**src/rtl/smol_load_store.sv**
```systemverilog
// smol_load_store
//   Core-side initiator for the smolCore word-addressed data memory. Takes
//   byte/half/word load/store requests over a valid/ready handshake, checks
//   alignment and range, then drives a single-port memory. Sub-word stores do a
//   read-modify-write. Sub-word loads are extracted and zero- or sign-extended.
//
// Ports
//   clk, rst         rising-edge clock, synchronous active-high reset
//   req_*            request channel (req_ready is high only in IDLE)
//   resp_*           one-cycle completion pulse with load data and error flags
//   mem_*            memory port; read data returns on mem_rdata one cycle later,
//                    writes commit at the edge where mem_write is high
module smol_load_store #(
    parameter int unsigned MEM_WORDS = 32,
    parameter logic [31:0] BASE_ADDR = 32'h0
) (
    input  logic        clk,
    input  logic        rst,
    input  logic        req_valid,
    output logic        req_ready,
    input  logic        req_write,
    input  logic [1:0]  req_size,
    input  logic        req_unsigned,
    input  logic [31:0] req_addr,
    input  logic [31:0] req_wdata,
    output logic        resp_valid,
    output logic [31:0] resp_rdata,
    output logic        resp_misaligned,
    output logic        resp_fault,
    output logic        mem_read,
    output logic        mem_write,
    output logic [31:0] mem_addr,
    output logic [31:0] mem_wdata,
    input  logic [31:0] mem_rdata
);

    localparam logic [31:0] MEM_BYTES = 32'(MEM_WORDS * 4);

    typedef enum logic [2:0] {
        S_IDLE,
        S_RD,
        S_RDW,
        S_WR,
        S_RESP,
        S_ERR
    } state_t;

    state_t      state;
    logic        wr_q;
    logic [1:0]  size_q;
    logic [1:0]  lane_q;
    logic        uns_q;
    logic [15:0] wdata_q;
    logic        mem_read_q;
    logic        mem_write_q;

    // Request checks, evaluated on the live request fields at accept
    logic [31:0] offset;
    logic        misaligned;
    logic        fault;

    always_comb begin
        offset     = req_addr - BASE_ADDR;
        misaligned = (req_size == 2'b11)
                   || ((req_size == 2'b01) && req_addr[0])
                   || ((req_size == 2'b10) && (req_addr[1:0] != 2'b00));
        fault      = (offset >= MEM_BYTES);
    end

    // Load lane extraction and sub-word store merge, both from mem_rdata in RDW
    logic [31:0] shifted;
    logic [31:0] load_val;
    logic [31:0] merged;

    always_comb begin
        shifted = mem_rdata >> {lane_q, 3'b000};
        case (size_q)
            2'b00:   load_val = uns_q ? {24'h0, shifted[7:0]}
                                      : {{24{shifted[7]}}, shifted[7:0]};
            2'b01:   load_val = uns_q ? {16'h0, shifted[15:0]}
                                      : {{16{shifted[15]}}, shifted[15:0]};
            default: load_val = shifted;
        endcase

        merged = mem_rdata;
        if (size_q == 2'b00)
            merged[{lane_q, 3'b000} +: 8] = wdata_q[7:0];
        else
            merged[{lane_q[1], 4'b0000} +: 16] = wdata_q;
    end

    always_ff @(posedge clk) begin
        if (rst) begin
            state           <= S_IDLE;
            req_ready       <= 1'b1;
            resp_valid      <= 1'b0;
            resp_rdata      <= '0;
            resp_misaligned <= 1'b0;
            resp_fault      <= 1'b0;
            mem_read_q      <= 1'b0;
            mem_write_q     <= 1'b0;
            mem_addr        <= '0;
            mem_wdata       <= '0;
            wr_q            <= 1'b0;
            size_q          <= '0;
            lane_q          <= '0;
            uns_q           <= 1'b0;
            wdata_q         <= '0;
        end else begin
            case (state)
                S_IDLE: begin
                    if (req_valid && req_ready) begin
                        wr_q       <= req_write;
                        size_q     <= req_size;
                        lane_q     <= req_addr[1:0];
                        uns_q      <= req_unsigned;
                        wdata_q    <= req_wdata[15:0];
                        mem_addr   <= {req_addr[31:2], 2'b00};
                        resp_rdata <= '0;
                        req_ready  <= 1'b0;
                        if (misaligned) begin
                            resp_valid      <= 1'b1;
                            resp_misaligned <= 1'b1;
                            state           <= S_ERR;
                        end else if (fault) begin
                            resp_valid <= 1'b1;
                            resp_fault <= 1'b1;
                            state      <= S_ERR;
                        end else if (req_write && (req_size == 2'b10)) begin
                            mem_write_q <= 1'b1;
                            mem_wdata   <= req_wdata;
                            state       <= S_WR;
                        end else begin
                            mem_read_q <= 1'b1;
                            state      <= S_RD;
                        end
                    end
                end
                S_RD: begin
                    mem_read_q <= 1'b0;
                    state      <= S_RDW;
                end
                S_RDW: begin
                    if (wr_q) begin
                        mem_wdata   <= merged;
                        mem_write_q <= 1'b1;
                        state       <= S_WR;
                    end else begin
                        resp_rdata <= load_val;
                        resp_valid <= 1'b1;
                        state      <= S_RESP;
                    end
                end
                S_WR: begin
                    mem_write_q <= 1'b0;
                    resp_valid  <= 1'b1;
                    state       <= S_RESP;
                end
                S_RESP, S_ERR: begin
                    resp_valid      <= 1'b0;
                    resp_misaligned <= 1'b0;
                    resp_fault      <= 1'b0;
                    resp_rdata      <= '0;
                    req_ready       <= 1'b1;
                    state           <= S_IDLE;
                end
                default: begin
                    state     <= S_IDLE;
                    req_ready <= 1'b1;
                end
            endcase
        end
    end

    // Strobes are masked by rst so an access pending in RD/WR never reaches
    // the memory on a reset edge.
    assign mem_read  = mem_read_q & ~rst;
    assign mem_write = mem_write_q & ~rst;

endmodule
```
**config.mk**
```make
export PLATFORM = asap7
export DESIGN_NAME = smol_load_store
export DESIGN_NICKNAME = d
export VERILOG_FILES = /design/src/rtl/smol_load_store.sv
export SDC_FILE = /design/constraint.sdc
export NUM_CORES = 1
export LEC_CHECK = 0
export BUFFER_PORTS_ARGS = -buffer_cell BUFx2_ASAP7_75t_R
export CORE_MARGIN = 1.5
export CORE_UTILIZATION = 35
export CORNER = BC
export CTS_CLUSTER_SIZE = 30
export DETAILED_ROUTE_END_ITERATION = 16
export PLACE_DENSITY = 0.69
export SLEW_MARGIN = 20
export SYNTH_ARGS = -nofsm -noshare
export SYNTH_HDL_FRONTEND = slang
export SYNTH_SLANG_ARGS = --single-unit
```
**constraint.sdc**
```tcl
# times in ps, capacitances in fF
create_clock -name clk -period 618 [get_ports clk]
set_clock_uncertainty 10 [all_clocks]
set_input_delay 0 -clock clk [delete_from_list [all_inputs] [get_ports clk]]
set_output_delay 0 -clock clk [all_outputs]
set_load 10 [all_outputs]
```
==> run summary, run 1 <==
Setup_tns - 0 ps
Clk sinks - 125
Final Hold Fails - 1
Worst-path clk slew - 12 ps
Htree depth - 4
Status - complete, but fails checks
FF+latch count, synth - 125
Critical path type - reg -> reg
Worst Path Required - 663 ps
Iteration-0 DRC Markers - 245
Max-cap viol count - 0
Mapped Cells - 907
Core area - 301 sq um
M3 wire len - 1.83 mm
Fillers - 1456
Die Y - 20.5 microns
CTS tree - built
Port Buf Inserts - 202
Worst vdd ir - 0.00292 V
Power consumption - 0.00124 W
Largest net degree at the start of global routing - 69
Area growth, synth to finish - 49.0%
Leakage power - 102 nW
Synth cell types - 29
Vias per cell - 6.85
Violated checks - hold timing
Setup violations, final - 0
Die Area - 419 sq um
Area of the multi-input gates - 58.1 sq um
Die width - 20.5 microns
Most common cell in the netlist - INVx1
Antenna Cells - 0
Gr usage total - 0.0947
Area leader, netlist - DFFHQNx1
Ys Warns - 1
Slew Limit Fails - 0
CP Data Arrival Time - 469 ps
Placed cell count - 1165
Worst slew margin - 0.283
WL M2 - 1.22 mm
Share of layout cells above drive strength 1 - 0.603
Post-synthesis sequential area ratio - 0.341
First-pass GRT wire length - 4.99 mm
Via Count - 11200
WL per Instance - 2.24 microns
Setup Buffers After CTS - 0
Mapped cell area - 107 sq um
Pwr Density - 7770 nW/um^2
Row cnt - 64
RSZ-0062 raised after global routing - false
Hold slack - -4.96 ps
CP max FO - 50
Post-DRT Antenna Nets - 0
Critical Path Sink Type - flop
Final HPWL DP - 2.28 mm
Root Driver - BUFx4
Worst-margin pin slew - 230 ps
Clock latency on the worst-skew pair - 62 ps
Tcrit/Tclk final - 0.686
Most frequent cells after synthesis - 143 x INVx1, 125 x DFFHQNx1, 115 x OA211x2
Drt total wl - 3.65 mm
M4 wire length - 471 microns
Clock Path Buffers - 2
Synth area leaders - DFFHQNx1 34%, OA211x2 13%, AO21x1 6.7%
Post-Layout Cell Count - 1630
Synth top area share - 0.341
I/O pin count - 205
CTS Buf Count - 17
Nets - 1592
Drt first pass iters - 4
Max frequency - 2360 MHz
Element type at the critical path start - flop
# DRC - 0
FF/Latch Area - 36.5 sq um
Worst Hold Class - in -> reg
Initial Utilization - 0.354
Main synth FF type - DFFHQNx1
Gpl congestion - 0.598
Asr flop ratio synth - 0
Minimum clock period - 424 ps
Congestion Overflow GR - 0
Vias in the first global route - 9384
Avg Inst Size Synth - 0.118 sq um
power by group:
group | switching (W) | leakage [nW] | internal (W)
Clock | 0.000158 | 6.48 | 0.000285
Sequential | 0.0000260 | 20.4 | 0.000345
Combinational | 0.000229 | 75.0 | 0.000193
cells in the final DEF (no fill, tap or decap), drive strengths merged, types with 24 or more instances in the layout:
| cell | Yosys | layout |
|---|---|---|
| NAND2 | 61 | 61 |
| OR3 | 59 | 59 |
| AOI211 | 24 | 24 |
| DFFHQN | 125 | 125 |
| OA211 | 115 | 115 |
| BUF | 79 | 666 |
| OA21 | 58 | 58 |
| AND2 | 33 | 33 |
| INV | 143 | 146 |
| AO21 | 82 | 82 |
| NOR2 | 32 | 32 |
flip-flops by register name, summed over array words and instances, names as in the netlist:
name and count:
resp_fault 1, mem_write_q 1, mem_addr 30, req_ready 1, state 3, wr_q 1
size_q 2, resp_misaligned 1, resp_valid 1, mem_wdata 32, uns_q 1, mem_read_q 1
resp_rdata 32, lane_q 2, wdata_q 16
critical path, cell delays in order, from the launching register on:
cell      delay, ps
DFFHQNx1         36
BUFx3            48
INVx1            97
OA211x2          70
OR3x1            22
OA21x2           13
OR3x1            59
AOI211x1         19
BUFx2            20
kinds of logic after synthesis:
group	count (synthesis)	synth area share
AOI/OAI and AO/OA	332	0.352
buffers and inverters	222	0.114
DFF	125	0.341
other	1	0.000410
and+or+nand+nor	227	0.192
path summary, 6_finish.rpt:
kind                               startpoint        endpoint  slack, ps  cells past startpoint
worst max register to register      lane_q[1]  resp_rdata[25]        194                      8
worst min register to register  mem_wdata[28]   mem_wdata[28]         33                      2
worst min-delay path                      rst        state[0]         -5                      4
worst max-delay path                lane_q[1]  resp_rdata[25]        194                      8
metrics by stage:
| stage | worst slack (ps) | utilization | area (sq um) |
|---|---|---|---|
| 3_3_place_gp | 235 | 0.398 | 120 |
| 4_1_cts | 215 | 0.481 | 145 |
| 3_5_place_dp | 232 | 0.398 | 120 |
| 2_1_floorplan | 379 | - | 107 |
| 6_report | 194 | 0.528 | 159 |
| 5_1_grt | 189 | 0.528 | 159 |
final cells by class:
cell class                      count  share of cell area
Tie cell                            2            0.000550
Clock inverter                      7              0.0104
Multi-Input combinational cell    559               0.365
Inverter                          143              0.0393
Tap cell                          128              0.0235
Sequential cell                   125               0.229
Clock buffer                       25              0.0373
Timing Repair Buffer              641               0.294
what timing repair did:
item | CTS | global route
hold buffers | 242 | 191
endpoints found under the setup margin | 0 | 0
gates resized for setup | 0 | 0
hold endpoints to repair | 123 | 95
per-layer routing:
| layer | global-route usage | share of wire | vias to the layer above |
|---|---|---|---|
| M7 | 0 | 0 | - |
| M6 | 0 | 0 | 0 |
| M5 | 0.0260 | 0.037 | 0 |
| M4 | 0.0436 | 0.13 | 126 |
| M3 | 0.192 | 0.50 | 879 |
| M2 | 0.199 | 0.33 | 5875 |
| M1 | - | - | 4292 |
No activity file was read; power rests on OpenSTA's default activity.
==> inputs of run 2 (changes only) <==
- PLACE_DENSITY: 0.69 -> 0.71
- clock period: 618 -> 360 ps (I/O delays scaled with it)
==> run 2 against run 1 <==
Effect of this change: the run still ends with hold timing unresolved; first-iteration DRC count is 13% higher; routed wire length is 1.6% higher; count of clock-buffer cells in the layout is 5 lower; clock power is 50% higher; sequential cell count stayed put; register-to-register slack worse by 140 ps; global-route usage hardly changed; combinational power is 75% higher; sequential power is 69% higher; cell area is 0.93% higher; cell count is 1.5% higher; core utilization is 0.49 points higher; critical path type unchanged; critical endpoint is now mem_wdata[0]; largest power group is now combinational logic.
==> run summary, run 2 (synthesized netlist as in run 1, its figures left out) <==
Final HPWL DP - 2.31 mm
Status - complete, but fails checks
Critical path type - reg -> reg
Violated checks - hold timing
Power consumption - 0.00203 W
Die Area - 419 sq um
Worst-path cell chain - INVx1 -> AO21x1 -> NAND2x1 -> BUFx2 -> OA211x2 -> OR4x1 -> BUFx2 -> NAND2x2 -> BUFx2
Worst-margin pin slew - 254 ps
Initial Utilization - 0.354
Commonest non-fill, non-tap cell in the layout - BUFx2
Iteration-0 DRC Markers - 276
Biggest regs - mem_wdata (32), resp_rdata (32), mem_addr (30)
Htree depth - 4
Gpl congestion - 0.601
Worst Path Required - 403 ps
Core area - 301 sq um
Drt total wl - 3.71 mm
CP Data Arrival Time - 347 ps
CTS Buf Count - 17
Setup violations, final - 0
Root Driver - BUFx4
# DRC - 0
CTS tree - built
Most frequent cells in the layout - 653 x BUFx2, 143 x INVx1, 124 x DFFHQNx1
Die width - 20.5 microns
Post-DRT Antenna Nets - 0
I/O pin count - 205
Fillers - 1481
Clk sinks - 125
Final Hold Fails - 1
Setup_tns - 0 ps
Leakage power - 103 nW
Max frequency - 3290 MHz
Largest net degree at the start of global routing - 65
Clock latency on the worst-skew pair - 62 ps
Gr usage total - 0.0950
Pwr Density - 12700 nW/um^2
Area growth, synth to finish - 50.4%
Critical Path Most Common Cell - BUFx2
Antenna Cells - 0
Cell family with most CP delay - buffers and inverters
Die Y - 20.5 microns
Nets - 1617
Setup Buffers After CTS - 0
Element type at the critical path start - flop
WL per Instance - 2.24 microns
Worst vdd ir - 0.00558 V
Share of layout cells above drive strength 1 - 0.610
Critical Path Sink Type - flop
Row cnt - 64
Worst slew margin - 0.207
CP max-delay cell - DFFHQNx2
Drt first pass iters - 4
Via Count - 11300
Clock Path Buffers - 2
Vias per cell - 6.82
Minimum clock period - 304 ps
RSZ-0062 raised after global routing - false
Slowest stage delay, CP - 68 ps
CP max FO - 21
Slew Limit Fails - 0
Vias in the first global route - 9486
Hold slack - -4.76 ps
Worst Hold Class - in -> reg
Worst-path clk slew - 13 ps
Tcrit/Tclk final - 0.844
Port Buf Inserts - 202
First-pass GRT wire length - 4.99 mm
WP buf/inv - 4
Congestion Overflow GR - 0
Max-cap viol count - 0
## run 2: changes by cell type in the layout (fill, tap and decap cells not counted)
cell / before / now
INVx3: 0 / 1
INVx5: 1 / 3
BUFx6f: 0 / 1
CKINVDCx6p67: 1 / 2
BUFx2: 637 / 653
CKINVDCx5p33: 3 / 4
BUFx24: 5 / 2
BUFx3: 6 / 12
## run 2: cell type report
| cell class | instances | area, sq um | share of cell area |
|---|---|---|---|
| Tie cell | 2 | 0.0875 | 0.000545 |
| Tap cell | 128 | 3.73 | 0.0233 |
| Clock inverter | 12 | 2.60 | 0.0162 |
| Multi-Input combinational cell | 559 | 58.1 | 0.362 |
| Timing Repair Buffer | 666 | 48.8 | 0.304 |
| Clock buffer | 20 | 4.48 | 0.0279 |
| Inverter | 143 | 6.25 | 0.0390 |
| Sequential cell | 125 | 36.5 | 0.227 |
## run 2: timing repair
action | 4_1_cts | 5_1_grt
endpoints found under the setup margin | 0 | 0
hold buffers | 242 | 209
resized for setup | 0 | 0
hold endpoints to repair | 123 | 99
## run 2: tightest hold or removal path, stage by stage
cell,delay (ps)
BUFx2,11
BUFx2,13
BUFx3,30
AOI21x1,14
## run 2: worst paths after layout
| check | depth (start not counted) | startpoint | slack [ps] | to |
|---|---|---|---|---|
| min reg2reg | 2 | mem_wdata[31] | 34 | mem_wdata[31] |
| min | 4 | rst | -5 | state[0] |
| max | 9 | lane_q[0] | 56 | mem_wdata[0] |
| max reg2reg | 9 | lane_q[0] | 56 | mem_wdata[0] |
## run 2: per-layer routing
| metal | track usage | up-vias | routed length (microns) |
|---|---|---|---|
| M1 | - | 4342 | - |
| M2 | 0.197 | 5956 | 1200 |
| M3 | 0.197 | 882 | 1880 |
| M4 | 0.0450 | 114 | 508 |
| M5 | 0.0223 | 0 | 113 |
| M6 | 0 | 0 | 0 |
| M7 | 0 | - | 0 |
## run 2: metrics by stage
stage               area [sq um]  utilization  setup WS [ps]  hold slack [ps]  instances
floorplan                    107            -            121            -1.46        908
global placement             121        0.400           87.7             12.4       1172
detailed placement           121        0.400           83.5             12.6       1172
CTS                          145        0.482           61.7            -38.4       1446
global route                 160        0.533           48.1           -0.898       1655
finish                       160        0.533           56.1            -4.76       1655
## run 2: power breakdown
group | total [W] | switching [W] | internal [W]
registers | 0.000627 | 0.0000344 | 0.000592
logic | 0.000738 | 0.000404 | 0.000334
clock network | 0.000666 | 0.000282 | 0.000384
total | 0.00203 | 0.000721 | 0.00131
==> inputs of run 3 (changes only) <==
- PLACE_DENSITY: 0.71 -> 0.69
- clock period: 360 -> 320 ps (I/O delays scaled with it)
==> run 3 against run 2 <==
Effect of this change: the run still ends with hold timing unresolved; critical path depth unchanged; register-to-register slack got worse by 37 ps; critical endpoint is now mem_wdata[6]; critical path type unchanged; sequential power increased by 12%; non-clock buffer count is 10 lower; cell count shrank 0.60%; combinational power is 12% higher; first-iteration DRC count up 1.1%.
==> run summary, run 3 (synthesized netlist as in run 1, its figures left out) <==
Status - complete, but fails checks
Violated checks - hold timing
Area growth, synth to finish - 49.3%
Most frequent cells in the layout - 642 x BUFx2, 143 x INVx1, 124 x DFFHQNx1
CTS Buf Count - 17
Worst-margin pin slew - 222 ps
Port Buf Inserts - 202
Share of layout cells above drive strength 1 - 0.607
RSZ-0062 raised after global routing - false
Congestion Overflow GR - 0
Iteration-0 DRC Markers - 279
Gr usage total - 0.0940
FF/Latch Area - 36.5 sq um
Gpl congestion - 0.587
Worst slew margin - 0.307
Setup_tns - 0 ps
Drt first pass iters - 4
Worst-path clk slew - 12 ps
Worst R2R Start - lane_q[0]
WL per Instance - 2.23 microns
I/O pin count - 205
Minimum clock period - 301 ps
Origin of the worst min-delay path - rst
# DRC - 0
Worst Hold Class - in -> reg
Slew Limit Fails - 0
CP max FO - 20
Pwr Density - 14200 nW/um^2
Root Driver - BUFx4
Max-cap viol count - 0
Commonest non-fill, non-tap cell in the layout - BUFx2
Vias per cell - 6.86
CP Data Arrival Time - 343 ps
CTS tree - built
First-pass GRT wire length - 4.94 mm
Largest net degree at the start of global routing - 65
Setup Buffers After CTS - 0
Worst vdd ir - 0.00575 V
Clk sinks - 125
Tcrit/Tclk final - 0.939
CTS resizes - 0
Crit. Startpoint - lane_q[0]
Final HPWL DP - 2.31 mm
Die width - 20.5 microns
M3 wire len - 1.82 mm
Area of the multi-input gates - 58.1 sq um
Nets - 1607
Hold slack - -1.61 ps
Critical path type - reg -> reg
Post-DRT Antenna Nets - 0
FF-to-FF setup slack - 19 ps
WL M2 - 1.22 mm
Element type at the critical path start - flop
Drt total wl - 3.67 mm
Setup violations, final - 0
Row cnt - 64
Leakage power - 102 nW
Vias in the first global route - 9250
Final Hold Fails - 1
Biggest regs - mem_wdata (32), resp_rdata (32), mem_addr (30)
Die Y - 20.5 microns
Core area - 301 sq um
M4 wire length - 486 microns
Critical Path Sink Type - flop
Placed cell count - 1173
Initial Utilization - 0.354
Die Area - 419 sq um
Antenna Cells - 0
Via Count - 11300
Htree depth - 4
Post-Layout Cell Count - 1645
Max frequency - 3330 MHz
Worst Path Required - 363 ps
Fillers - 1482
Clock Path Buffers - 2
Clock latency on the worst-skew pair - 62 ps
## run 3: area by class of cell
type	count	share of cell area
tie	2	0.000549
sequential	125	0.229
multi-input combinational	559	0.365
clock inverter	12	0.0138
inverter	143	0.0393
timing repair buffer	656	0.302
clock buffer	20	0.0274
tap	128	0.0234
## run 3: metal layers
layer	GRT usage	part of all wire	vias to the layer above
M5	0.0213	0.037	0
M7	0	0	-
M1	-	-	4322
M4	0.0396	0.13	136
M6	0	0	0
M2	0.201	0.33	5952
M3	0.195	0.50	871
## run 3: what timing repair did
action                                  CTS  global route
endpoints found under the setup margin    0             0
endpoints found under the hold margin   123            95
hold buffers                            242           198
## run 3: critical path: stages (launching register included)
cell and delay (ps):
DFFHQNx2 67, INVx1 52, AO21x1 46, NAND2x1 10
BUFx2 16, OA211x2 24, OR4x1 26, BUFx2 17
NAND2x2 8, BUFx2 13
## run 3: worst paths after layout
| check | to | cells after the start |
|---|---|---|
| max | mem_wdata[6] | 9 |
| min | state[0] | 4 |
| max reg2reg | mem_wdata[6] | 9 |
| min reg2reg | mem_wdata[31] | 2 |
## run 3: power by group
group | internal, W | leakage [nW] | switching, W
clock | 0.000419 | 5.34 | 0.000317
combinational | 0.000373 | 76.4 | 0.000455
sequential | 0.000666 | 20.4 | 0.0000380
## run 3: per-stage QoR
step	area [sq um]	total power (W)	util	hold slack [ps]	setup slack, ps
after floorplan	107	0.00129	-	-1.46	80.7
after global placement	121	0.00139	0.400	12.4	50.5
after detailed placement	121	0.00139	0.400	12.7	43.7
after CTS	145	0.00219	0.481	-38.4	23.0
after global routing	159	0.00232	0.529	0.355	13.4
final	159	0.00227	0.529	-1.61	19.5
